File: config.mk
export PLATFORM = ihp-sg13g2
export DESIGN_NAME = instr_mem_loader
export DESIGN_NICKNAME = d
export VERILOG_FILES = /design/src/rtl/instr_pkg.sv /design/src/rtl/imem_array.sv /design/src/rtl/instr_mem_loader.sv
export SDC_FILE = /design/constraint.sdc
export NUM_CORES = 1
export LEC_CHECK = 0
export BUFFER_PORTS_ARGS = -buffer_cell sg13g2_buf_2
export CAP_MARGIN = 10
export CORE_MARGIN = 18
export CORE_UTILIZATION = 40
export DETAILED_ROUTE_END_ITERATION = 10
export PLACE_DENSITY_LB_ADDON = 0.2
export SLEW_MARGIN = 20
export SYNTH_ARGS = -nofsm -noshare
export SYNTH_HDL_FRONTEND = slang
export SYNTH_SLANG_ARGS = --single-unit
File: constraint.sdc
create_clock -name clk -period 1.1 [get_ports clk]
set_input_delay 0.055 -clock clk [delete_from_list [all_inputs] [get_ports clk]]
set_output_delay 0.055 -clock clk [all_outputs]
set_load 0.01 [all_outputs]
File: src/rtl/instr_pkg.sv
//------------------------------------------------------------------------------
// Module   : instr_pkg
// Purpose  : Shared sizing, instruction field layout and FSM encodings for the
//            instruction memory loader.
// Revision : 1.0 - initial release
//------------------------------------------------------------------------------
`default_nettype none

package instr_pkg;

  localparam int INSTR_W = 13;
  localparam int DEPTH   = 8;
  localparam int AW      = 3;

  // Instruction layout: A[12:9], B[8:5], Cin[4], opcode[3:0]
  localparam int A_MSB   = 12;
  localparam int A_LSB   = 9;
  localparam int B_MSB   = 8;
  localparam int B_LSB   = 5;
  localparam int CIN_BIT = 4;
  localparam int OP_MSB  = 3;
  localparam int OP_LSB  = 0;

  localparam logic [INSTR_W-1:0] NOP_FRAME = 13'h0000;

  typedef enum logic [1:0] {
    ST_EMPTY = 2'b00,
    ST_LOAD  = 2'b01,
    ST_READY = 2'b10
  } ld_state_t;

endpackage : instr_pkg

`default_nettype wire

File: src/rtl/imem_array.sv
//------------------------------------------------------------------------------
// Module   : imem_array
// Purpose  : DEPTH x WIDTH register file, one synchronous write port and one
//            asynchronous read port. Contents are intentionally not reset.
// Revision : 1.0 - initial release
//------------------------------------------------------------------------------
`default_nettype none

module imem_array
  import instr_pkg::*;
#(
  parameter int DEPTH = instr_pkg::DEPTH,
  parameter int WIDTH = instr_pkg::INSTR_W,
  parameter int AW    = instr_pkg::AW
) (
  input  logic             clk,
  input  logic             i_we,
  input  logic [AW-1:0]    i_waddr,
  input  logic [WIDTH-1:0] i_wdata,
  input  logic [AW-1:0]    i_raddr,
  output logic [WIDTH-1:0] o_rdata
);

  logic [WIDTH-1:0] r_mem [DEPTH];

  always_ff @(posedge clk) begin
    if (i_we) begin
      r_mem[i_waddr] <= i_wdata;
    end
  end

  assign o_rdata = r_mem[i_raddr];

endmodule : imem_array

`default_nettype wire

File: src/rtl/instr_mem_loader.sv
//------------------------------------------------------------------------------
// Module   : instr_mem_loader
// Purpose  : Program memory loaded over a valid/ready port, serving registered
//            fetches that are masked (NOP + rd_miss) outside the loaded range.
// Revision : 1.0 - initial release
//------------------------------------------------------------------------------
`default_nettype none

module instr_mem_loader
  import instr_pkg::*;
#(
  parameter int DEPTH = instr_pkg::DEPTH,
  parameter int WIDTH = instr_pkg::INSTR_W,
  parameter int AW    = instr_pkg::AW
) (
  input  logic             clk,
  input  logic             reset,
  input  logic             ld_start,
  input  logic             ld_valid,
  input  logic [WIDTH-1:0] ld_data,
  input  logic             ld_last,
  output logic             ld_ready,
  input  logic [AW-1:0]    addr,
  input  logic             mem_en,
  output logic [WIDTH-1:0] data_frame,
  output logic             rd_miss,
  output logic             prog_ready,
  output logic [AW:0]      prog_len
);

  ld_state_t        r_state;
  ld_state_t        w_state_nxt;
  logic [AW-1:0]    r_wptr;
  logic [AW-1:0]    w_wptr_nxt;
  logic [AW:0]      r_prog_len;
  logic [AW:0]      w_prog_len_nxt;
  logic [WIDTH-1:0] r_data_frame;
  logic             r_rd_miss;

  logic             w_ld_ready;
  logic             w_xfer;
  logic             w_final;
  logic             w_hit;
  logic [WIDTH-1:0] w_rdata;

  assign w_ld_ready = (r_state == ST_LOAD) && !ld_start;
  assign w_xfer     = ld_valid && w_ld_ready;
  assign w_final    = ld_last || (r_wptr == AW'(DEPTH - 1));
  assign w_hit      = (r_state == ST_READY) && ({1'b0, addr} < r_prog_len);

  imem_array #(
    .DEPTH (DEPTH),
    .WIDTH (WIDTH),
    .AW    (AW)
  ) u_imem_array (
    .clk     (clk),
    .i_we    (w_xfer),
    .i_waddr (r_wptr),
    .i_wdata (ld_data),
    .i_raddr (addr),
    .o_rdata (w_rdata)
  );

  always_ff @(posedge clk or negedge reset) begin
    if (!reset) begin
      r_state    <= ST_EMPTY;
      r_wptr     <= '0;
      r_prog_len <= '0;
    end else begin
      r_state    <= w_state_nxt;
      r_wptr     <= w_wptr_nxt;
      r_prog_len <= w_prog_len_nxt;
    end
  end

  // ld_start wins over any transfer: a restart drops the word presented with it
  always_comb begin
    w_state_nxt    = r_state;
    w_wptr_nxt     = r_wptr;
    w_prog_len_nxt = r_prog_len;
    case (r_state)
      ST_EMPTY: begin
        if (ld_start) begin
          w_state_nxt    = ST_LOAD;
          w_wptr_nxt     = '0;
          w_prog_len_nxt = '0;
        end
      end
      ST_LOAD: begin
        if (ld_start) begin
          w_wptr_nxt     = '0;
          w_prog_len_nxt = '0;
        end else if (w_xfer) begin
          w_wptr_nxt = r_wptr + AW'(1);
          if (w_final) begin
            w_state_nxt    = ST_READY;
            w_prog_len_nxt = (AW+1)'(r_wptr) + (AW+1)'(1);
          end
        end
      end
      ST_READY: begin
        if (ld_start) begin
          w_state_nxt    = ST_LOAD;
          w_wptr_nxt     = '0;
          w_prog_len_nxt = '0;
        end
      end
      default: begin
        w_state_nxt    = ST_EMPTY;
        w_wptr_nxt     = '0;
        w_prog_len_nxt = '0;
      end
    endcase
  end

  // Fetch is checked against the current (pre-edge) program, so a fetch
  // coinciding with ld_start still sees the old contents.
  always_ff @(posedge clk or negedge reset) begin
    if (!reset) begin
      r_data_frame <= '0;
      r_rd_miss    <= 1'b0;
    end else if (mem_en) begin
      r_data_frame <= w_hit ? w_rdata : WIDTH'(NOP_FRAME);
      r_rd_miss    <= !w_hit;
    end else begin
      r_rd_miss    <= 1'b0;
    end
  end

  assign ld_ready   = w_ld_ready;
  assign data_frame = r_data_frame;
  assign rd_miss    = r_rd_miss;
  assign prog_ready = (r_state == ST_READY);
  assign prog_len   = r_prog_len;

endmodule : instr_mem_loader

`default_nettype wire

==> results of run 1 <==
tightest hold or removal path, cell delays in order:
cell and delay (ps):
buf_2 70, nand2_1 60, o21ai_1 70, a22oi_1 70, nor2_1 40
cell type report:
cell class | count | share of cell area [%]
flip-flops and latches | 127 | 44.30
clock buffers | 50 | 10.75
clock inverters | 1 | 0.03872
inverters | 6 | 0.2323
multi-input cells | 242 | 28.26
tie cells | 104 | 5.370
repair buffers | 119 | 11.05
cell families (layout without fill, tap and decap cells):
group	after synthesis	after routing	share of synthesized area [%]
compound gates	45	45	4.023
other cells	1	104	0.06791
buf+inv	45	176	4.771
flops	127	127	58.22
mux	131	131	27.10
xor+xnor	1	1	0.1358
simple gates	65	65	5.688
metal layers:
layer | vias to the layer above | part of all wire, % | GRT usage (%)
Metal4 | 0 | 1.5 | 0.1339
Metal5 | - | 0 | 0
Metal3 | 39 | 44 | 10.75
Metal1 | 1977 | - | -
Metal2 | 1679 | 54 | 16.09
state kept, by name, summed over array words and instances (netlist names):
register / count
u_imem_array.r_mem: 104
data_frame: 13
prog_len: 4
r_wptr: 3
r_state: 2
rd_miss: 1
report_power, final:
group          switching [uW]  internal (uW)
sequential                266           7310
clock                    1730           4320
combinational             408            767
total                    2400          12400
synthesized netlist by cell type:
master	instances
nor2_1	4
buf_16	2
dfrbpq_1	127
or3_1	1
mux2_1	105
inv_1	6
buf_2	5
buf_8	4
xor2_1	1
nand3b_1	1
nor2_2	3
nor3_2	1
buf_1	22
nand3_1	2
a21oi_1	18
a22oi_1	2
buf_4	6
a21o_1	2
a221oi_1	2
nor3_1	1
nor2b_2	2
nor2b_1	5
o21ai_1	21
nand2_2	3
nand2_1	10
mux4_1	26
nand2b_1	17
tiehi	1
nand2b_2	2
and2_1	13
final timing paths:
path	from	endpoint	slack (ps)	cells after the start
max	r_state[1]$_DFFE_PN0P_	u_imem_array.r_mem[2][1]$_DFFE_PP_	-30	7
min	ld_valid	r_wptr[0]$_DFFE_PN0P_	30	5
max reg2reg	r_state[1]$_DFFE_PN0P_	u_imem_array.r_mem[2][1]$_DFFE_PP_	-30	7
min reg2reg	data_frame[4]$_DFFE_PN0P_	data_frame[4]$_DFFE_PN0P_	290	2
max in group asynchronous	reset	data_frame[2]$_DFFE_PN0P_	480	3
min in group asynchronous	reset	prog_len[3]$_DFFE_PN0P_	240	2
per-stage QoR:
step                hold WS (ps)  TNS [ps]  worst slack, ps  instance area, sq um  utilization [%]
detailed placement         262.7     -1459           -41.27                 12030            45.34
CTS                        19.72    -500.4           -29.02                 13860            52.26
global placement           257.4    -291.9           -16.36                 12030            45.34
floorplan                  152.0     -2941           -92.78                 11470                -
global route              0.2218     -8062           -139.3                 14060            52.99
finish                     27.65    -883.9           -27.36                 14060            52.99
what timing repair did:
action,CTS,global route
endpoints found under the hold margin,115,0
gates resized for setup,6,14
setup buffers,4,9
pin swaps,0,3
endpoints found under the setup margin,68,114
hold buffers,16,0
==> reports/qor.txt, run 1 <==
Cell taking the most area after synthesis - dfrbpq_1
Mapped cell area - 10690 sq um
CP Cell Sequence - nand2b_2, nor3_2, nor2b_2, nand3b_1, buf_4, buf_16, mux2_1
Filler cells - 1388
Initial antenna violation count - 0
Syn Area/Cell - 25.75 sq um
Cell Pwr Density - 1053 nW/um^2
Pleak - 0.8981 uW
Status - finished, violations left
Clock Skew - 15.93 ps
Clk buf depth - 3
Routed wire length - 18780 um
Seq/Total Area, Yosys - 58.22%
Slew headroom - 88.07%
Max-cap viol count - 0
ANT nets after route - 0
Largest net degree at the start of global routing - 17
RD Place Congestion - 0.4538
Register Area - 6227 sq um
CTS sink cnt - 127
Total Power - 14800 uW
H-tree depth - 5
Clock latency on the worst-skew pair - 380 ps
Worst path bufs/invs - 2
Worst setup path class - reg -> reg
Final period utilization - 102.5%
Fin worst setup slack - -27.36 ps
GRT Total Usage - 6.603%
Worst hold path type - in -> reg
Core Rows - 43
Post-DP HPWL - 13650 um
Crit path time final - 1127 ps
Post-synth top area share - 58.22%
Max rail drop VDD - 10.40 mV
Slew Limit Fails - 0
Vias in the first global route - 4090
Clock root cell - buf_8
DR pass1 iterations - 4
TritonCTS clock tree - done
Yosys Warn Count - 1
Grt ovf - 0
Worst path max stage delay - 180 ps
# setup viols final - 56
Placed cells - 570
Metal4 wire length - 287 um
Core Region - 26530 sq um
WP data required - 1350 ps
CTS Buf Count - 49
Crit. End Element - flop
Flop and latch count out of synthesis - 127
First-pass GRT wire length - 29060 um
Multi-input logic area - 3972 sq um
Yosys cell types - 30
Synth Instances - 415
Initial Util - 40.29%
# nets final - 671
Most frequent cells in the layout - 124 x dfrbpq_1, 105 x mux2_1, 104 x tiehi, 52 x buf_8, 46 x buf_2
Vias/cell - 5.693
Startpoint types - flop
DR WL Metal3 - 8334 um
Final hold viol count - 0
Worst-path maximum fanout - 7
Layout Cells excl Fill - 649
Diode count - 0
Tapcells - 0
Metal2 WL - 10160 um
DRC - 0
RSZ-0062 raised after global routing - yes
Commonest non-fill, non-tap cell in the layout - dfrbpq_1
Family with the most delay on the worst path - simple AND/OR/NAND/NOR gates
Violated checks - max-fanout violations, negative setup slack
Max Clk Rate - 0.8870 GHz
Layout cell share with drive strength beyond 1 - 21.88%
IO Pins - 42
Synth area leaders - dfrbpq_1 58%, mux2_1 18%, mux4_1 9.3%
Clock transition at the registers of the reported paths - 20 ps
Die ar. - 39780 sq um
Worst EP arrival - 1370 ps
Worst Tran Pin Value - 299.2 ps
Worst path slowest cell - dfrbpq_2
IO buf count - 41
Die W - 199.5 um
Wire length per cell - 28.93 um
Max-fanout violation count - 1
Die Span Y - 199.5 um
Area grow syn2layout - 31.53%
Initial drt markers - 105
DR vias - 3695
Note: power is estimated with default switching activity, not from simulation.
==> run 2, diff against run 1 <==
--- a/config.mk
+++ b/config.mk
@@ -7,10 +7,12 @@
 export LEC_CHECK = 0
 export BUFFER_PORTS_ARGS = -buffer_cell sg13g2_buf_2
 export CAP_MARGIN = 10
+export CORE_ASPECT_RATIO = 0.6
 export CORE_MARGIN = 18
 export CORE_UTILIZATION = 40
 export DETAILED_ROUTE_END_ITERATION = 10
 export PLACE_DENSITY_LB_ADDON = 0.2
+export RECOVER_POWER = 100
 export SLEW_MARGIN = 20
 export SYNTH_ARGS = -nofsm -noshare
 export SYNTH_HDL_FRONTEND = slang
==> reports/qor.txt, run 2 (synthesis results as in run 1) <==
Vias in the first global route - 4196
Final instance area - 14130 sq um
R2R Setup Slk - -100 ps
Status - finished, violations left
Most frequent cells in the layout - 126 x dfrbpq_1, 105 x mux2_1, 104 x tiehi, 54 x buf_8, 49 x buf_1
FF-to-FF path depth - 7
Max rail drop VDD - 11.25 mV
DR vias - 3716
Startpoint types - flop
DRC - 0
Clock root cell - buf_8
H-tree depth - 5
CP Cell Sequence - nand2b_2, nor3_2, buf_1, nand2_2, nor2_2, buf_8, mux2_1
Die W - 247.0 um
Max-cap viol count - 0
Largest register by flop count - u_imem_array.r_mem
Hold wc startpoint - ld_valid
Worst setup path class - reg -> reg
Vias/cell - 5.673
Crit. End Element - flop
# setup viols final - 99
Worst hold path type - in -> reg
Worst-path maximum fanout - 8
Clock transition at the registers of the reported paths - 20 ps
Initial antenna violation count - 0
Crit path time final - 1200 ps
Filler cells - 1369
Clock Skew - 5.112 ps
ANT nets after route - 0
Post-DP HPWL - 14130 um
CTS sink cnt - 127
Layout cell share with drive strength beyond 1 - 19.08%
Worst setup startpoint - r_state[1]$_DFFE_PN0P_
IO buf count - 41
Final hold viol count - 0
Diode count - 0
Core Rows - 33
Worst Tran Pin Value - 265.3 ps
TritonCTS clock tree - done
Hold Worst Slack - 52.41 ps
R2r endpoint - u_imem_array.r_mem[5][12]$_DFFE_PP_
WP data required - 1340 ps
GRT Total Usage - 6.850%
Grt ovf - 0
Final period utilization - 109.1%
Routed wire length - 19810 um
RSZ-0062 raised after global routing - yes
Cell Pwr Density - 1053 nW/um^2
IO Pins - 42
Slew headroom - 89.42%
DR pass1 iterations - 4
Worst EP arrival - 1440 ps
Max reg flops - 104
First-pass GRT wire length - 30840 um
Clk buf depth - 3
Violated checks - max-fanout violations, negative setup slack
Max-fanout violation count - 1
Worst path max stage delay - 180 ps
Pleak - 0.8767 uW
Dpl cell area - 12040 sq um
Tapcells - 0
Wire length per cell - 30.25 um
Worst path slowest cell - dfrbpq_2
Max Clk Rate - 0.8331 GHz
Fin worst setup slack - -100.3 ps
Die ar. - 40170 sq um
Clock latency on the worst-skew pair - 370 ps
Initial Util - 40.66%
Worst setup path end - u_imem_array.r_mem[5][12]$_DFFE_PP_
Area grow syn2layout - 32.19%
Post-Route Utilization - 53.74%
Die Span Y - 162.6 um
Core Region - 26290 sq um
Largest net degree at the start of global routing - 17
Hold Path Cell Cnt - 5
Slew Limit Fails - 0
# nets final - 677
RD Place Congestion - 0.4544
CTS Buf Count - 49
Commonest non-fill, non-tap cell in the layout - dfrbpq_1
Initial drt markers - 160
Worst reg2reg startpoint - r_state[1]$_DFFE_PN0P_
run 2: per-stage QoR:
stage	total power [uW]	setup TNS, ps	std cells	worst slack (ps)
detailed placement	8792	-3062	582	-78.59
finish	14880	-4910	655	-100.3
global placement	8763	-1731	582	-67.26
floorplan	8438	-2941	518	-92.78
global route	15360	-12950	655	-169.4
CTS	14910	-2913	653	-76.69
run 2: layout make-up:
class	instances	area (sq um)	area share [%]
Sequential cell	127	6223	44.05
Clock buffer	50	1511	10.70
Multi-Input combinational cell	242	3959	28.02
Clock inverter	1	5.443	0.03853
Timing Repair Buffer	125	1640	11.61
Inverter	6	32.66	0.2312
Tie cell	104	754.8	5.343
run 2: per-layer routing:
metal / wire, um / global-route usage, % / up-vias
Metal5: 0 / 0 / -
Metal4: 164 / 0.05571 / 0
Metal3: 9781 / 12.02 / 36
Metal2: 9867 / 15.74 / 1691
Metal1: - / - / 1989
run 2: how the worst min path moves through the flow:
| stage | endpoint | slack, ps |
|---|---|---|
| after floorplan | data_frame[0]$_DFFE_PN0P_ | 150 |
| after global placement | rd_miss$_DFF_PN0_ | 270 |
| after detailed placement | rd_miss$_DFF_PN0_ | 280 |
| after CTS | r_wptr[0]$_DFFE_PN0P_ | 40 |
| after global routing | prog_len[2]$_DFFE_PN0P_ | 70 |
| final | r_wptr[0]$_DFFE_PN0P_ | 50 |
run 2: worst max-delay path: cells and delay by family (launching register included):
family / cells / cell delay (ps)
flip-flops: 1 / 180
AND/OR/NAND/NOR: 4 / 480
multiplexers: 1 / 170
buffers and inverters: 2 / 250
run 2: timing repair:
item | CTS | global route
hold buffers | 16 | 0
setup buffers | 4 | 3
pin swaps | 2 | 2
endpoints found under the hold margin | 116 | 0
resized for setup | 14 | 18
setup endpoints to repair | 83 | 117
run 2: power breakdown:
group	switching, uW	internal, uW
sequential	261	7310
clock	1730	4310
combinational	456	799
total	2450	12400
==> run 3, diff against run 2 <==
--- a/config.mk
+++ b/config.mk
@@ -5,7 +5,7 @@
 export SDC_FILE = /design/constraint.sdc
 export NUM_CORES = 1
 export LEC_CHECK = 0
-export BUFFER_PORTS_ARGS = -buffer_cell sg13g2_buf_2
+export BUFFER_PORTS_ARGS = -buffer_cell sg13g2_buf_4
 export CAP_MARGIN = 10
 export CORE_ASPECT_RATIO = 0.6
 export CORE_MARGIN = 18
==> reports/qor.txt, run 3 (synthesis results as in run 1) <==
Status - finished, violations left
Violated checks - max-fanout violations, negative setup slack
Clock root cell - buf_8
Pleak - 0.8756 uW
WP data required - 1340 ps
Multi-input logic area - 3955 sq um
Die W - 247.0 um
ANT nets after route - 0
Worst setup startpoint - r_state[1]$_DFFE_PN0P_
DRC - 0
NetSw - 2438 uW
Register Area - 6225 sq um
Initial antenna violation count - 0
Final period utilization - 105.0%
Reg power frac - 51.0%
DR vias - 3634
Cell Pwr Density - 1044 nW/um^2
Vias in the first global route - 4251
Worst-path maximum fanout - 8
Metal2 WL - 9574 um
Dpl cell area - 12240 sq um
CTS sink cnt - 127
Tapcells - 0
Max Clk Rate - 0.8660 GHz
Diode count - 0
Routed wire length - 19360 um
RD Place Congestion - 0.4527
Initial Util - 40.66%
Worst hold path type - in -> reg
H-tree depth - 5
R2r endpoint - u_imem_array.r_mem[4][0]$_DFFE_PP_
Placed cells - 575
Area grow syn2layout - 33.26%
Sw frac - 16.39%
Worst EP arrival - 1390 ps
Final instance area - 14240 sq um
Commonest non-fill, non-tap cell in the layout - dfrbpq_1
Largest register by flop count - u_imem_array.r_mem
Largest net degree at the start of global routing - 17
Clock Skew - 4.496 ps
Most frequent cells in the layout - 125 x dfrbpq_1, 105 x mux2_1, 104 x tiehi, 51 x buf_8, 27 x buf_1
Worst Tran Pin Value - 253.6 ps
Max-cap viol count - 0
Initial drt markers - 175
Layout cell share with drive strength beyond 1 - 19.75%
# nets final - 675
R2R Setup Slk - -50 ps
Metal4 wire length - 8 um
Slew headroom - 89.88%
Final hold viol count - 0
Core Rows - 33
Worst reg2reg startpoint - r_state[1]$_DFFE_PN0P_
Fin worst setup slack - -54.77 ps
Clk buf depth - 3
Filler cells - 1340
Slew Limit Fails - 0
# setup viols final - 77
Clock power frac - 40.6%
Max-fanout violation count - 1
Vias/cell - 5.565
Clock transition at the registers of the reported paths - 20 ps
TritonCTS clock tree - done
IO Pins - 42
Max rail drop VDD - 14.94 mV
First-pass GRT wire length - 30370 um
GRT Total Usage - 6.705%
Setup TNS - -1394 ps
Wire length per cell - 29.65 um
Internal power - 12430 uW
Startpoint types - flop
Core Region - 26290 sq um
Layout Cells excl Fill - 653
FF-to-FF path depth - 7
RSZ-0062 raised after global routing - yes
DR pass1 iterations - 4
Post-DP HPWL - 13900 um
Crit path time final - 1155 ps
Combinational share of power - 8.5%
Die ar. - 40170 sq um
Worst setup path end - u_imem_array.r_mem[4][0]$_DFFE_PP_
Clock latency on the worst-skew pair - 360 ps
DR WL Metal3 - 9777 um
IO buf count - 41
Grt ovf - 0
Die Span Y - 162.6 um
CTS Buf Count - 49
Worst setup path class - reg -> reg
Crit. End Element - flop
Max reg flops - 104
[run 3: cell types whose count changed in the layout (fill, tap and decap cells not counted), moves of 2 or more]
cell and delta:
buf_1 -22, buf_16 -2, buf_2 -13, buf_4 +21, buf_8 -3, dlygate4sd2_1 +16
[run 3: power by group through the flow]
stage / clock, uW / sequential [uW] / combinational, uW
floorplan: 0 / 7520 / 915
global placement: 0 / 7610 / 1160
CTS: 6090 / 7580 / 1240
detailed placement: 0 / 7630 / 1180
finish: 6030 / 7580 / 1260
global route: 6340 / 7640 / 1380
[run 3: layout make-up]
cell class	instances	area share [%]
multi-input combinational	242	27.77
timing repair buffer	123	12.32
clock inverter	1	0.03822
sequential	127	43.71
inverter	6	0.2421
clock buffer	50	10.61
tie	104	5.300
[run 3: worst min path at each step]
| stage | startpoint | endpoint | slack, ps | cells past startpoint |
|---|---|---|---|---|
| after floorplan | reset | data_frame[0]$_DFFE_PN0P_ | 150 | 0 |
| after global routing | addr[1] | data_frame[11]$_DFFE_PN0P_ | 60 | 4 |
| after CTS | ld_data[2] | u_imem_array.r_mem[5][2]$_DFFE_PP_ | -110 | 2 |
| final | addr[1] | data_frame[11]$_DFFE_PN0P_ | 30 | 4 |
| after global placement | reset | r_wptr[2]$_DFFE_PN0P_ | 250 | 1 |
| after detailed placement | reset | r_wptr[2]$_DFFE_PN0P_ | 250 | 1 |
[run 3: per-layer routing]
metal   part of all wire [%]  GRT usage, %  vias to the layer above
Metal1                     -             -                     1988
Metal2                    49         14.76                     1642
Metal3                    51         12.29                        4
Metal4                 0.041             0                        0
Metal5                     0             0                        -
[run 3: timing repair]
item                                    4_1_cts  5_1_grt
setup buffers                                 6        4
resized for setup                            11       17
endpoints found under the setup margin      102      120
hold buffers                                 16        1
pin swaps                                     1        4
cloned                                        0        0
endpoints found under the hold margin       114        8
[run 3: worst max-delay path: stages, from the launching register on]
cell      delay, ps
dfrbpq_2        180
nand2b_2        110
nor3_2          100
buf_1           100
nand2_2          90
nor2b_2         150
buf_8           140
mux2_1          170
[run 3: through the flow]
stage | hold WS, ps | power [uW] | utilization (%) | setup WS [ps]
2_1_floorplan | 152.0 | 8438 | - | -92.78
3_3_place_gp | 247.9 | 8765 | 46.55 | -66.81
3_5_place_dp | 248.6 | 8806 | 46.55 | -67.07
4_1_cts | -106.8 | 14910 | 53.70 | -47.84
5_1_grt | 64.74 | 15350 | 54.18 | -113.2
6_report | 32.74 | 14870 | 54.18 | -54.77
